File: src/rtl/urna_pkg.sv
// Shared ballot-box constants: candidate codes, 7-seg patterns and the voter-side FSM states.
package urna_pkg;

    localparam int unsigned CAND_A = 13;
    localparam int unsigned CAND_B = 22;

    // Active-low, bit order gfedcba
    localparam logic [6:0] SEG_BLANK = 7'b1111111;
    localparam logic [6:0] SEG_DIGIT [10] = '{
        7'b1000000,  // 0
        7'b1111001,  // 1
        7'b0100100,  // 2
        7'b0110000,  // 3
        7'b0011001,  // 4
        7'b0010010,  // 5
        7'b0000010,  // 6
        7'b1111000,  // 7
        7'b0000000,  // 8
        7'b0010000   // 9
    };

    typedef enum logic [2:0] {
        StIdle,
        StOne,
        StTwo,
        StLock,
        StClosed
    } vote_state_e;

endpackage

File: src/rtl/seg7_digit.sv
// Combinational digit to active-low 7-seg decoder; blank when not shown or not a decimal digit.
module seg7_digit
    import urna_pkg::*;
(
    input  logic [3:0] digit_i,
    input  logic       show_i,
    output logic [6:0] seg_o
);

    always_comb begin
        seg_o = SEG_BLANK;
        if (show_i && (digit_i <= 4'd9)) begin
            seg_o = SEG_DIGIT[digit_i];
        end
    end

endmodule

File: src/rtl/vote_capture.sv
// Voter-side front end: two-digit keypad entry, entry displays, and saturating vote tallies.
module vote_capture
    import urna_pkg::*;
#(
    parameter int unsigned LOCK_CYCLES = 4,
    parameter int unsigned CNT_W       = 8
) (
    input  logic             clock,
    input  logic             start,
    input  logic             key_valid,
    input  logic [3:0]       key_digit,
    input  logic             confirm,
    input  logic             correct,
    input  logic             close_poll,
    output logic [6:0]       entry_disp1,
    output logic [6:0]       entry_disp2,
    output logic [CNT_W-1:0] c1,
    output logic [CNT_W-1:0] c2,
    output logic [CNT_W-1:0] nulo,
    output logic             vote_ack,
    output logic             finish
);

    localparam int unsigned LockW = $clog2(LOCK_CYCLES + 1);
    localparam logic [CNT_W-1:0] CntMax = '1;

    vote_state_e      state_q, state_d;
    logic [3:0]       d1_q, d1_d, d2_q, d2_d;
    logic [LockW-1:0] lock_q, lock_d;
    logic [CNT_W-1:0] c1_q, c1_d, c2_q, c2_d, nulo_q, nulo_d;
    logic             ack_q, commit;
    logic             key_ok;
    logic [6:0]       code;

    assign key_ok = key_valid && (key_digit <= 4'd9);
    assign code   = 7'(d1_q) * 7'd10 + 7'(d2_q);

    always_comb begin
        state_d = state_q;
        d1_d    = d1_q;
        d2_d    = d2_q;
        lock_d  = lock_q;
        commit  = 1'b0;
        if (close_poll && (state_q != StClosed)) begin
            state_d = StClosed;
            lock_d  = '0;
        end else begin
            unique case (state_q)
                StIdle: begin
                    if (key_ok) begin
                        d1_d    = key_digit;
                        state_d = StOne;
                    end
                end
                StOne: begin
                    if (correct) begin
                        state_d = StIdle;
                    end else if (key_ok) begin
                        d2_d    = key_digit;
                        state_d = StTwo;
                    end
                end
                StTwo: begin
                    if (correct) begin
                        state_d = StIdle;
                    end else if (confirm) begin
                        commit  = 1'b1;
                        state_d = StLock;
                        lock_d  = LockW'(LOCK_CYCLES);
                    end
                end
                StLock: begin
                    // Leave on the cycle the count reaches zero, so LOCK lasts LOCK_CYCLES cycles
                    lock_d = lock_q - 1'b1;
                    if (lock_q <= LockW'(1)) begin
                        lock_d  = '0;
                        state_d = StIdle;
                    end
                end
                StClosed: begin
                end
                default: state_d = StIdle;
            endcase
        end
    end

    always_comb begin
        c1_d   = c1_q;
        c2_d   = c2_q;
        nulo_d = nulo_q;
        if (commit) begin
            if (code == 7'(CAND_A)) begin
                if (c1_q != CntMax) c1_d = c1_q + 1'b1;
            end else if (code == 7'(CAND_B)) begin
                if (c2_q != CntMax) c2_d = c2_q + 1'b1;
            end else begin
                if (nulo_q != CntMax) nulo_d = nulo_q + 1'b1;
            end
        end
    end

    always_ff @(posedge clock) begin
        if (start) begin
            state_q <= StIdle;
            d1_q    <= '0;
            d2_q    <= '0;
            lock_q  <= '0;
            c1_q    <= '0;
            c2_q    <= '0;
            nulo_q  <= '0;
            ack_q   <= 1'b0;
        end else begin
            state_q <= state_d;
            d1_q    <= d1_d;
            d2_q    <= d2_d;
            lock_q  <= lock_d;
            c1_q    <= c1_d;
            c2_q    <= c2_d;
            nulo_q  <= nulo_d;
            ack_q   <= commit;
        end
    end

    seg7_digit u_seg1 (
        .digit_i (d1_q),
        .show_i  ((state_q == StOne) || (state_q == StTwo)),
        .seg_o   (entry_disp1)
    );

    seg7_digit u_seg2 (
        .digit_i (d2_q),
        .show_i  (state_q == StTwo),
        .seg_o   (entry_disp2)
    );

    assign c1       = c1_q;
    assign c2       = c2_q;
    assign nulo     = nulo_q;
    assign vote_ack = ack_q;
    assign finish   = (state_q == StClosed);

endmodule

File: config.mk
export PLATFORM = ihp-sg13g2
export DESIGN_NAME = vote_capture
export DESIGN_NICKNAME = d
export VERILOG_FILES = /design/src/rtl/urna_pkg.sv /design/src/rtl/seg7_digit.sv /design/src/rtl/vote_capture.sv
export SDC_FILE = /design/constraint.sdc
export NUM_CORES = 1
export LEC_CHECK = 0
export BUFFER_PORTS_ARGS = -buffer_cell sg13g2_buf_2
export CAP_MARGIN = 20
export CORE_ASPECT_RATIO = 1.1
export CORE_MARGIN = 20
export CORE_UTILIZATION = 45
export CTS_BUF_LIST = sg13g2_buf_2 sg13g2_buf_4 sg13g2_buf_8
export DETAILED_ROUTE_END_ITERATION = 6
export PLACE_DENSITY = 0.66
export SYNTH_ARGS = -nofsm -noshare
export SYNTH_HDL_FRONTEND = slang
export SYNTH_SLANG_ARGS = --single-unit
File: constraint.sdc
create_clock -name clock -period 2.3 [get_ports clock]
set_input_delay 0 -clock clock [delete_from_list [all_inputs] [get_ports clock]]
set_output_delay 0 -clock clock [all_outputs]
set_load 0.1 [all_outputs]
==> impl_metrics.json, run 1 <==
{
  "synth_top_area_cell": "dfrbpq_1",
  "timing_worst_setup_path_type": "reg2reg",
  "portBuffers": 49,
  "drv_fanout": 0,
  "hold_violations": 0,
  "fillerInstances": 627,
  "cts_tree": "built",
  "multi_input_area_mm2": 0.00272,
  "ir_worst_vdd_v": 0.00237,
  "syn_avg_cell_area_um2": 14.2,
  "cts_hold_buffers": 5,
  "r2r-start": "d2_q[2]",
  "synth_flop_cell": "dfrbpq_1",
  "routedWlPerCell_um": 20.4,
  "cp_common_cell": "buf_1",
  "drive_gt1_share_pct": 13.4,
  "ctsLongestPathBuffers": 2,
  "rsz0062_at_grt": "false",
  "rows": 28,
  "status": "finished, final reports clean",
  "finalSetupViolations": 0,
  "syn_inst": 348,
  "gr-total-overflow": 0,
  "crit_slowest_cell": "a221oi_1",
  "dp_hpwl_mm": 7.43,
  "first_pass_iters": 4,
  "p_leak_nw": 309,
  "worst_slew_pin_slew_ns": 0.586,
  "arrival_ns": 2.02,
  "share_comb_of_total_power_pct": 7.1,
  "area_growth_pct": 18.0,
  "end_kind": "flip-flop",
  "cts.sinks": 39,
  "r2r_end": "nulo[6]",
  "yosysSeqAreaShare_pct": 38.7,
  "cts_resized": 0,
  "finalCritPeriodShare_pct": 83.6,
  "slowest_delay_ns": 0.39,
  "hold_path_class": "in2reg",
  "clkTransAtPathRegs_ns": 0.04,
  "finalMaxSlewViolations": 0,
  "final_nets": 465,
  "synth_cell_types": 32,
  "dp.cells": 439,
  "fp.dieH_um": 150,
  "post-route-drc-count": 0,
  "io_pins": 50,
  "antenna_found_initial": 0,
  "grtUsageTotal_pct": 6.24,
  "hold_depth": 4,
  "stdcell_count": 454,
  "postCtsSetupBuffers": 0,
  "ff2ff_path_depth": 10,
  "p_per_area_mw_per_mm2": 225,
  "synth_area_leaders": "dfrbpq_1 39%, nor2_1 5.6%, a21oi_1 5.1%",
  "path_cells": "buf_1 > nor2_1 > o21ai_1 > a21o_1 > nand2_1 > and2_1 > a221oi_1 > buf_1 > and4_1 > nor3_1",
  "fmax_ghz": 0.520,
  "clockPowerShare_pct": 22.6,
  "htreeDepth": 3,
  "cts_root_buf": "buf_4",
  "grt_pass1_wl_mm": 15.1,
  "ys_warn_count": 1,
  "via_per_inst": 5.55,
  "core-area_mm2": 0.0105,
  "p_int_mw": 1.10,
  "die_area_mm2": 0.0210,
  "grt_pass1_vias": 2581,
  "final.setup.tns_ns": 0,
  "drtIter0Drc": 122,
  "cts_made_buffers": 9,
  "antenna_cells": 0,
  "rrSetupSlack_ns": 0.38,
  "clock_latency_ns": 0.22,
  "power_switching_share_pct": 16.5,
  "cp_max_fo": 8,
  "start_util_pct": 47.0,
  "skew_ns": 0.00503,
  "tap_cells": 0,
  "antenna_left": 0,
  "gp_congestion": 0.519,
  "grt_max_degree": 9,
  "synth_top_area_share_pct": 38.7,
  "crit_required_ns": 2.40,
  "synth_seq_cells": 39,
  "post-route-min-period_ns": 1.92,
  "drv_cap": 0,
  "hold_end": "state_q[1]",
  "hp-start": "correct",
  "startpoint_type": "flip-flop",
  "netlist_area_mm2": 0.00494,
  "switchingPower_mw": 0.217,
  "wl_mm": 9.26,
  "num_vias": 2518,
  "ff_latch_area_mm2": 0.00191,
  "max_slew_margin_pct": 76.6,
  "die_w_um": 140,
  "pwr-share-seq_pct": 70.3
}
[per-stage QoR]
stage / hold WS (ns) / setup WS (ns) / instance area (um2) / total power, mW / util [%]
detailed placement: 0.200 / 0.369 / 5610 / 1.02 / 53.4
finish: 0.0339 / 0.377 / 5830 / 1.31 / 55.4
floorplan: 0.106 / 0.701 / 5220 / 1.00 / -
CTS: 0.0183 / 0.357 / 5830 / 1.33 / 55.4
global route: 0.0255 / 0.180 / 5830 / 1.36 / 55.4
global placement: 0.194 / 0.397 / 5610 / 1.02 / 53.4
[cell usage after synthesis (2+ instances only)]
| cell | number |
|---|---|
| buf_1 | 8 |
| buf_2 | 9 |
| nor3_1 | 15 |
| o21ai_1 | 24 |
| and3_1 | 7 |
| nor4_1 | 6 |
| or3_1 | 4 |
| or2_1 | 4 |
| nand3b_1 | 2 |
| a21oi_2 | 2 |
| xnor2_1 | 12 |
| nand2b_1 | 24 |
| and4_1 | 7 |
| a21o_1 | 6 |
| nor2b_1 | 14 |
| a21oi_1 | 28 |
| nand4_1 | 5 |
| nand3_1 | 14 |
| a221oi_1 | 4 |
| inv_1 | 15 |
| dfrbpq_1 | 39 |
| and2_1 | 16 |
| nand2_1 | 25 |
| mux2_1 | 13 |
| nor2_1 | 38 |
[worst max-delay path, delay by kind of cell (launching register included)]
kind,cells,cell delay (ns)
buf+inv,2,0.39
simple gates,5,0.47
flops,1,0.25
compound gates,3,0.68
[layout make-up]
cell class	count	share of cell area (%)
timing repair buffer	78	12.0
clock buffer	9	2.24
multi-input combinational	273	46.6
sequential	39	32.8
clock inverter	1	0.0934
tie	39	4.86
inverter	15	1.40
[state kept, by name, indices dropped and copies added, names as in the netlist]
register,cells
c1,8
c2,8
d1_q,4
d2_q,4
lock_q,3
nulo,8
state_q,3
vote_ack,1
[layer usage]
layer	GRT usage [%]	vias up	wire length (um)
Metal1	-	1391	-
Metal2	16.5	1097	5300
Metal3	9.46	30	3810
Metal4	0	0	139
Metal5	0	-	0
[worst max-delay path by stage]
stage / from / endpoint / depth (start not counted)
2_1_floorplan: d2_q[2] / entry_disp2[4] / 5
3_3_place_gp: d2_q[2] / c2[5] / 9
3_5_place_dp: d2_q[2] / c2[5] / 9
4_1_cts: d2_q[2] / c2[5] / 9
5_1_grt: d2_q[2] / c2[5] / 9
6_report: d2_q[2] / nulo[6] / 10
[placed cells by master, fill, tap and decap left out, drive strengths merged]
master	instances
a22oi	1
dlygate4sd3	5
xor2	1
nand3b	2
a221oi	4
tiehi	39
and3	7
nand4	5
a21oi	30
dfrbpq	39
mux2	13
nand2	25
nor2	38
nand2b	24
a21o	7
nand3	14
or3	4
nor4	6
and4	7
and2	16
or2	4
xnor2	12
o21ai	24
buf	82
nor3	15
inv	16
nor2b	14
[cell families after synthesis]
kind of cell,synth area share (%)
muxes,4.77
xor gates and xnor gates,3.82
buffers and inverters,6.17
other,0.147
AOI/OAI and AO/OA,13.4
and+or+nand+nor,33.1
DFF,38.7
[power by group through the flow]
stage	sequential [mW]	combinational [mW]	clock (mW)
after floorplan	0.933	0.0688	0
after global placement	0.935	0.0866	0
after detailed placement	0.935	0.0871	0
after CTS	0.923	0.0927	0.313
after global routing	0.923	0.103	0.336
final	0.924	0.0930	0.297
Power figures use the tool's default switching activity.
==> run 2: changes to the inputs <==
Settings changed: PLACE_DENSITY 0.66 to 0.69.
Clock period 2.3 ns to 1.7 ns, I/O delays scaled along.
==> impl_metrics.json, run 2 (synthesis gave the netlist of run 1 again) <==
{
  "drv_fanout": 0,
  "fp.dieH_um": 150,
  "clockPowerShare_pct": 22.6,
  "drive_gt1_share_pct": 17.8,
  "hold_ws_ns": 0.0366,
  "via_per_inst": 5.61,
  "hp-start": "correct",
  "crit_start": "d1_q[0]",
  "grt_pass1_vias": 2614,
  "fmax_ghz": 0.599,
  "portBuffers": 49,
  "dp_hpwl_mm": 7.58,
  "final_nets": 482,
  "p_leak_nw": 304,
  "max_slew_margin_pct": 84.5,
  "wl_metal4_um": 288,
  "arrival_ns": 1.78,
  "final_cell_mix": "55 x buf_2, 39 x tiehi, 36 x nor2_1",
  "gr-total-overflow": 0,
  "cts_root_buf": "buf_4",
  "clkTransAtPathRegs_ns": 0.04,
  "ir_worst_vdd_v": 0.00420,
  "p_per_area_mw_per_mm2": 296,
  "start_util_pct": 47.0,
  "post_dp_cell_area_mm2": 0.00572,
  "gp_congestion": 0.531,
  "first_pass_iters": 4,
  "skew_ns": 0.00474,
  "post-route-drc-count": 0,
  "grt_pass1_wl_mm": 15.2,
  "core-area_mm2": 0.0105,
  "hold_path_class": "in2reg",
  "share_comb_of_total_power_pct": 7.3,
  "grtUsageTotal_pct": 6.31,
  "cts_tree": "built",
  "switchingPower_mw": 0.299,
  "post-route-min-period_ns": 1.67,
  "pwr-share-seq_pct": 70.1,
  "io_pins": 50,
  "antenna_left": 0,
  "finalCritPeriodShare_pct": 98.2,
  "multi_input_area_mm2": 0.00277,
  "timing_worst_setup_path_type": "reg2reg",
  "rows": 28,
  "die_area_mm2": 0.0210,
  "drtIter0Drc": 161,
  "p_int_mw": 1.49,
  "fillerInstances": 589,
  "wl_mm": 9.65,
  "end_kind": "flip-flop",
  "ctsLongestPathBuffers": 2,
  "num_vias": 2640,
  "wl_metal3_mm": 3.82,
  "wl_metal2_mm": 5.53,
  "finalMaxSlewViolations": 0,
  "cp_max_fo": 6,
  "htreeDepth": 3,
  "status": "finished, final reports clean",
  "cts_made_buffers": 9,
  "clock_latency_ns": 0.23,
  "routedWlPerCell_um": 20.5,
  "r2r-start": "d1_q[0]",
  "p_total_mw": 1.79,
  "antenna_found_initial": 0,
  "final_common_cell": "buf_2",
  "final_util_pct": 57.4,
  "final.setup.tns_ns": 0,
  "startpoint_type": "flip-flop",
  "grt_max_degree": 9,
  "design_area_mm2": 0.00604,
  "ff_latch_area_mm2": 0.00192,
  "tap_cells": 0,
  "worst_slew_pin_slew_ns": 0.390,
  "rsz0062_at_grt": "true",
  "hold_violations": 0,
  "area_growth_pct": 22.3,
  "power_switching_share_pct": 16.7,
  "antenna_cells": 0,
  "die_w_um": 140,
  "finalSetupViolations": 0,
  "drv_cap": 0,
  "cts.sinks": 39,
  "crit_required_ns": 1.81
}
## run 2: routing by layer
layer / global-route usage (%) / share of wire (%) / up-vias
Metal1: - / - / 1428
Metal2: 17.0 / 57 / 1146
Metal3: 9.29 / 40 / 64
Metal4: 0 / 3.0 / 2
Metal5: 0 / 0.031 / -
## run 2: final timing paths
kind | slack (ns) | cells past startpoint | end
worst max register to register | 0.03 | 10 | nulo[3]
worst min register to register | 0.33 | 2 | lock_q[0]
worst min-delay path | 0.04 | 4 | state_q[1]
worst max-delay path | 0.03 | 10 | nulo[3]
## run 2: power groups by stage
stage	combinational [mW]	sequential [mW]	clock, mW
after floorplan	0.0931	1.26	0
after global placement	0.118	1.27	0
after detailed placement	0.119	1.27	0
after CTS	0.127	1.25	0.419
after global routing	0.144	1.25	0.455
final	0.130	1.25	0.404
## run 2: critical path, stage by stage, from the launching register on
cell      delay, ns
dfrbpq_2       0.23
buf_2          0.13
buf_1          0.12
a21o_1         0.12
a22oi_1        0.08
and3_1         0.12
and2_1         0.09
a221oi_1       0.18
buf_2          0.15
nand4_1        0.16
mux2_1         0.16
## run 2: through the flow
step,setup WS (ns),std cells
floorplan,0.101,386
global placement,0.0191,453
detailed placement,-0.00222,453
CTS,0.00587,469
global route,-0.0586,471
finish,0.0308,471
## run 2: area by class of cell
cell class                      instances  area share [%]
Clock buffer                            9            2.16
Clock inverter                          1          0.0901
Inverter                               15            1.44
Multi-Input combinational cell        273            45.9
Sequential cell                        39            31.8
Tie cell                               39            4.69
Timing Repair Buffer                   95            13.9
## run 2: what timing repair did
item / in CTS / in global routing
endpoints found under the hold margin: 5 / 0
hold buffers: 5 / 0
resized for setup: 0 / 21
setup buffers: 1 / 2
setup endpoints to repair: 3 / 19
pin swaps: 0 / 3
==> run 3: changes to the inputs <==
Settings changed: CORE_MARGIN 20 to unset, PLACE_DENSITY 0.69 to 0.66.
Clock period 1.7 ns to 1.9 ns, I/O delays scaled along.
==> impl_metrics.json, run 3 (synthesis gave the netlist of run 1 again) <==
{
  "post-route-min-period_ns": 1.74,
  "end_kind": "flip-flop",
  "num_vias": 2564,
  "crit_required_ns": 2.01,
  "setup_ws_ns": 0.163,
  "hold_depth": 4,
  "antenna_left": 0,
  "grt_max_degree": 9,
  "finalCritPeriodShare_pct": 91.4,
  "skew_ns": 0.00788,
  "drv_fanout": 0,
  "ir_worst_vdd_v": 0.00243,
  "die_w_um": 135,
  "routedWlPerCell_um": 20.0,
  "grt_pass1_wl_mm": 14.8,
  "rrSetupSlack_ns": 0.16,
  "p_leak_nw": 305,
  "die_area_mm2": 0.0195,
  "core-area_mm2": 0.0105,
  "drive_gt1_share_pct": 13.7,
  "area_growth_pct": 18.9,
  "first_pass_iters": 4,
  "cts_made_buffers": 9,
  "p_per_area_mw_per_mm2": 271,
  "grt_pass1_vias": 2469,
  "gp_congestion": 0.518,
  "start_util_pct": 47.0,
  "io_pins": 50,
  "htreeDepth": 3,
  "antenna_cells": 0,
  "cts.sinks": 39,
  "ctsLongestPathBuffers": 2,
  "stdcell_count": 460,
  "final_cell_mix": "51 x buf_2, 39 x dfrbpq_1, 39 x tiehi",
  "grtUsageTotal_pct": 6.59,
  "cp_max_fo": 8,
  "worst_slew_pin_slew_ns": 0.468,
  "rows": 28,
  "finalMaxSlewViolations": 0,
  "wl_mm": 9.20,
  "startpoint_type": "flip-flop",
  "status": "finished, final reports clean",
  "hp-start": "correct",
  "final.setup.tns_ns": 0,
  "max_slew_margin_pct": 81.3,
  "clock_latency_ns": 0.23,
  "rsz0062_at_grt": "false",
  "post-route-drc-count": 0,
  "dp.cells": 445,
  "via_per_inst": 5.57,
  "ff2ff_path_depth": 11,
  "pre_cts_ws_ns": 0.156,
  "drv_cap": 0,
  "fmax_ghz": 0.576,
  "cts_root_buf": "buf_4",
  "timing_worst_setup_path_type": "reg2reg",
  "tap_cells": 0,
  "postCtsSetupBuffers": 0,
  "cts_tree": "built",
  "p_total_mw": 1.59,
  "hold_violations": 0,
  "gr-total-overflow": 0,
  "r2r-start": "d1_q[1]",
  "fp.dieH_um": 145,
  "hold_path_class": "in2reg",
  "clkTransAtPathRegs_ns": 0.04,
  "r2r_end": "nulo[6]",
  "drtIter0Drc": 148,
  "dp_hpwl_mm": 7.30,
  "portBuffers": 49,
  "hold_end": "state_q[1]",
  "antenna_found_initial": 0,
  "arrival_ns": 1.85,
  "final_util_pct": 55.9,
  "finalSetupViolations": 0,
  "final_nets": 471,
  "final_common_cell": "buf_2"
}
## run 3: routing by layer
metal / wire length, um / share of wire, % / GRT usage (%) / up-vias
Metal4: 181 / 2.0 / 0 / 2
Metal5: 13 / 0.14 / 0 / -
Metal3: 3780 / 41 / 9.58 / 37
Metal1: - / - / - / 1406
Metal2: 5230 / 57 / 17.6 / 1119
## run 3: timing repair
item                                    in CTS  in global routing
hold endpoints to repair                     5                  0
endpoints found under the setup margin       0                  3
hold buffers                                 5                  0
gates resized for setup                      0                  1
## run 3: how the worst max path moves through the flow
| stage | to | slack [ns] | cells after the start | start |
|---|---|---|---|---|
| 6_report | nulo[6] | 0.16 | 11 | d1_q[1] |
| 5_1_grt | nulo[5] | 0.002 | 11 | d2_q[3] |
| 4_1_cts | nulo[6] | 0.14 | 11 | d2_q[2] |
| 3_5_place_dp | nulo[6] | 0.16 | 11 | d2_q[2] |
| 3_3_place_gp | nulo[5] | 0.16 | 11 | d2_q[2] |
| 2_1_floorplan | entry_disp2[4] | 0.30 | 5 | d2_q[2] |
## run 3: worst max-delay path, cell delays in order (launching register included)
cell      delay [ns]
dfrbpq_1        0.25
buf_1           0.16
nand2b_1        0.10
and2_1          0.10
mux2_1          0.16
and3_1          0.09
and2_1          0.08
a221oi_1        0.16
buf_1           0.14
buf_1           0.15
and4_1          0.18
nor3_1          0.04
## run 3: metrics by stage
step                instance area [um2]  hold slack [ns]
floorplan                          5220            0.106
global placement                   5660            0.197
detailed placement                 5660            0.204
CTS                                5880          0.00875
global route                       5880           0.0148
finish                             5880           0.0276
## run 3: power breakdown
group          internal [mW]  switching (mW)
clock network          0.175           0.186
registers               1.11         0.00404
logic                 0.0383          0.0747
total                   1.33           0.265
## run 3: layout make-up
cell class                      instances  area, um2
Fill cell                             629       4640
Multi-Input combinational cell        273       2720
Sequential cell                        39       1910
Timing Repair Buffer                   84        748
Tie cell                               39        283
Clock buffer                            9        131
Inverter                               15       81.6
Clock inverter                          1       5.44
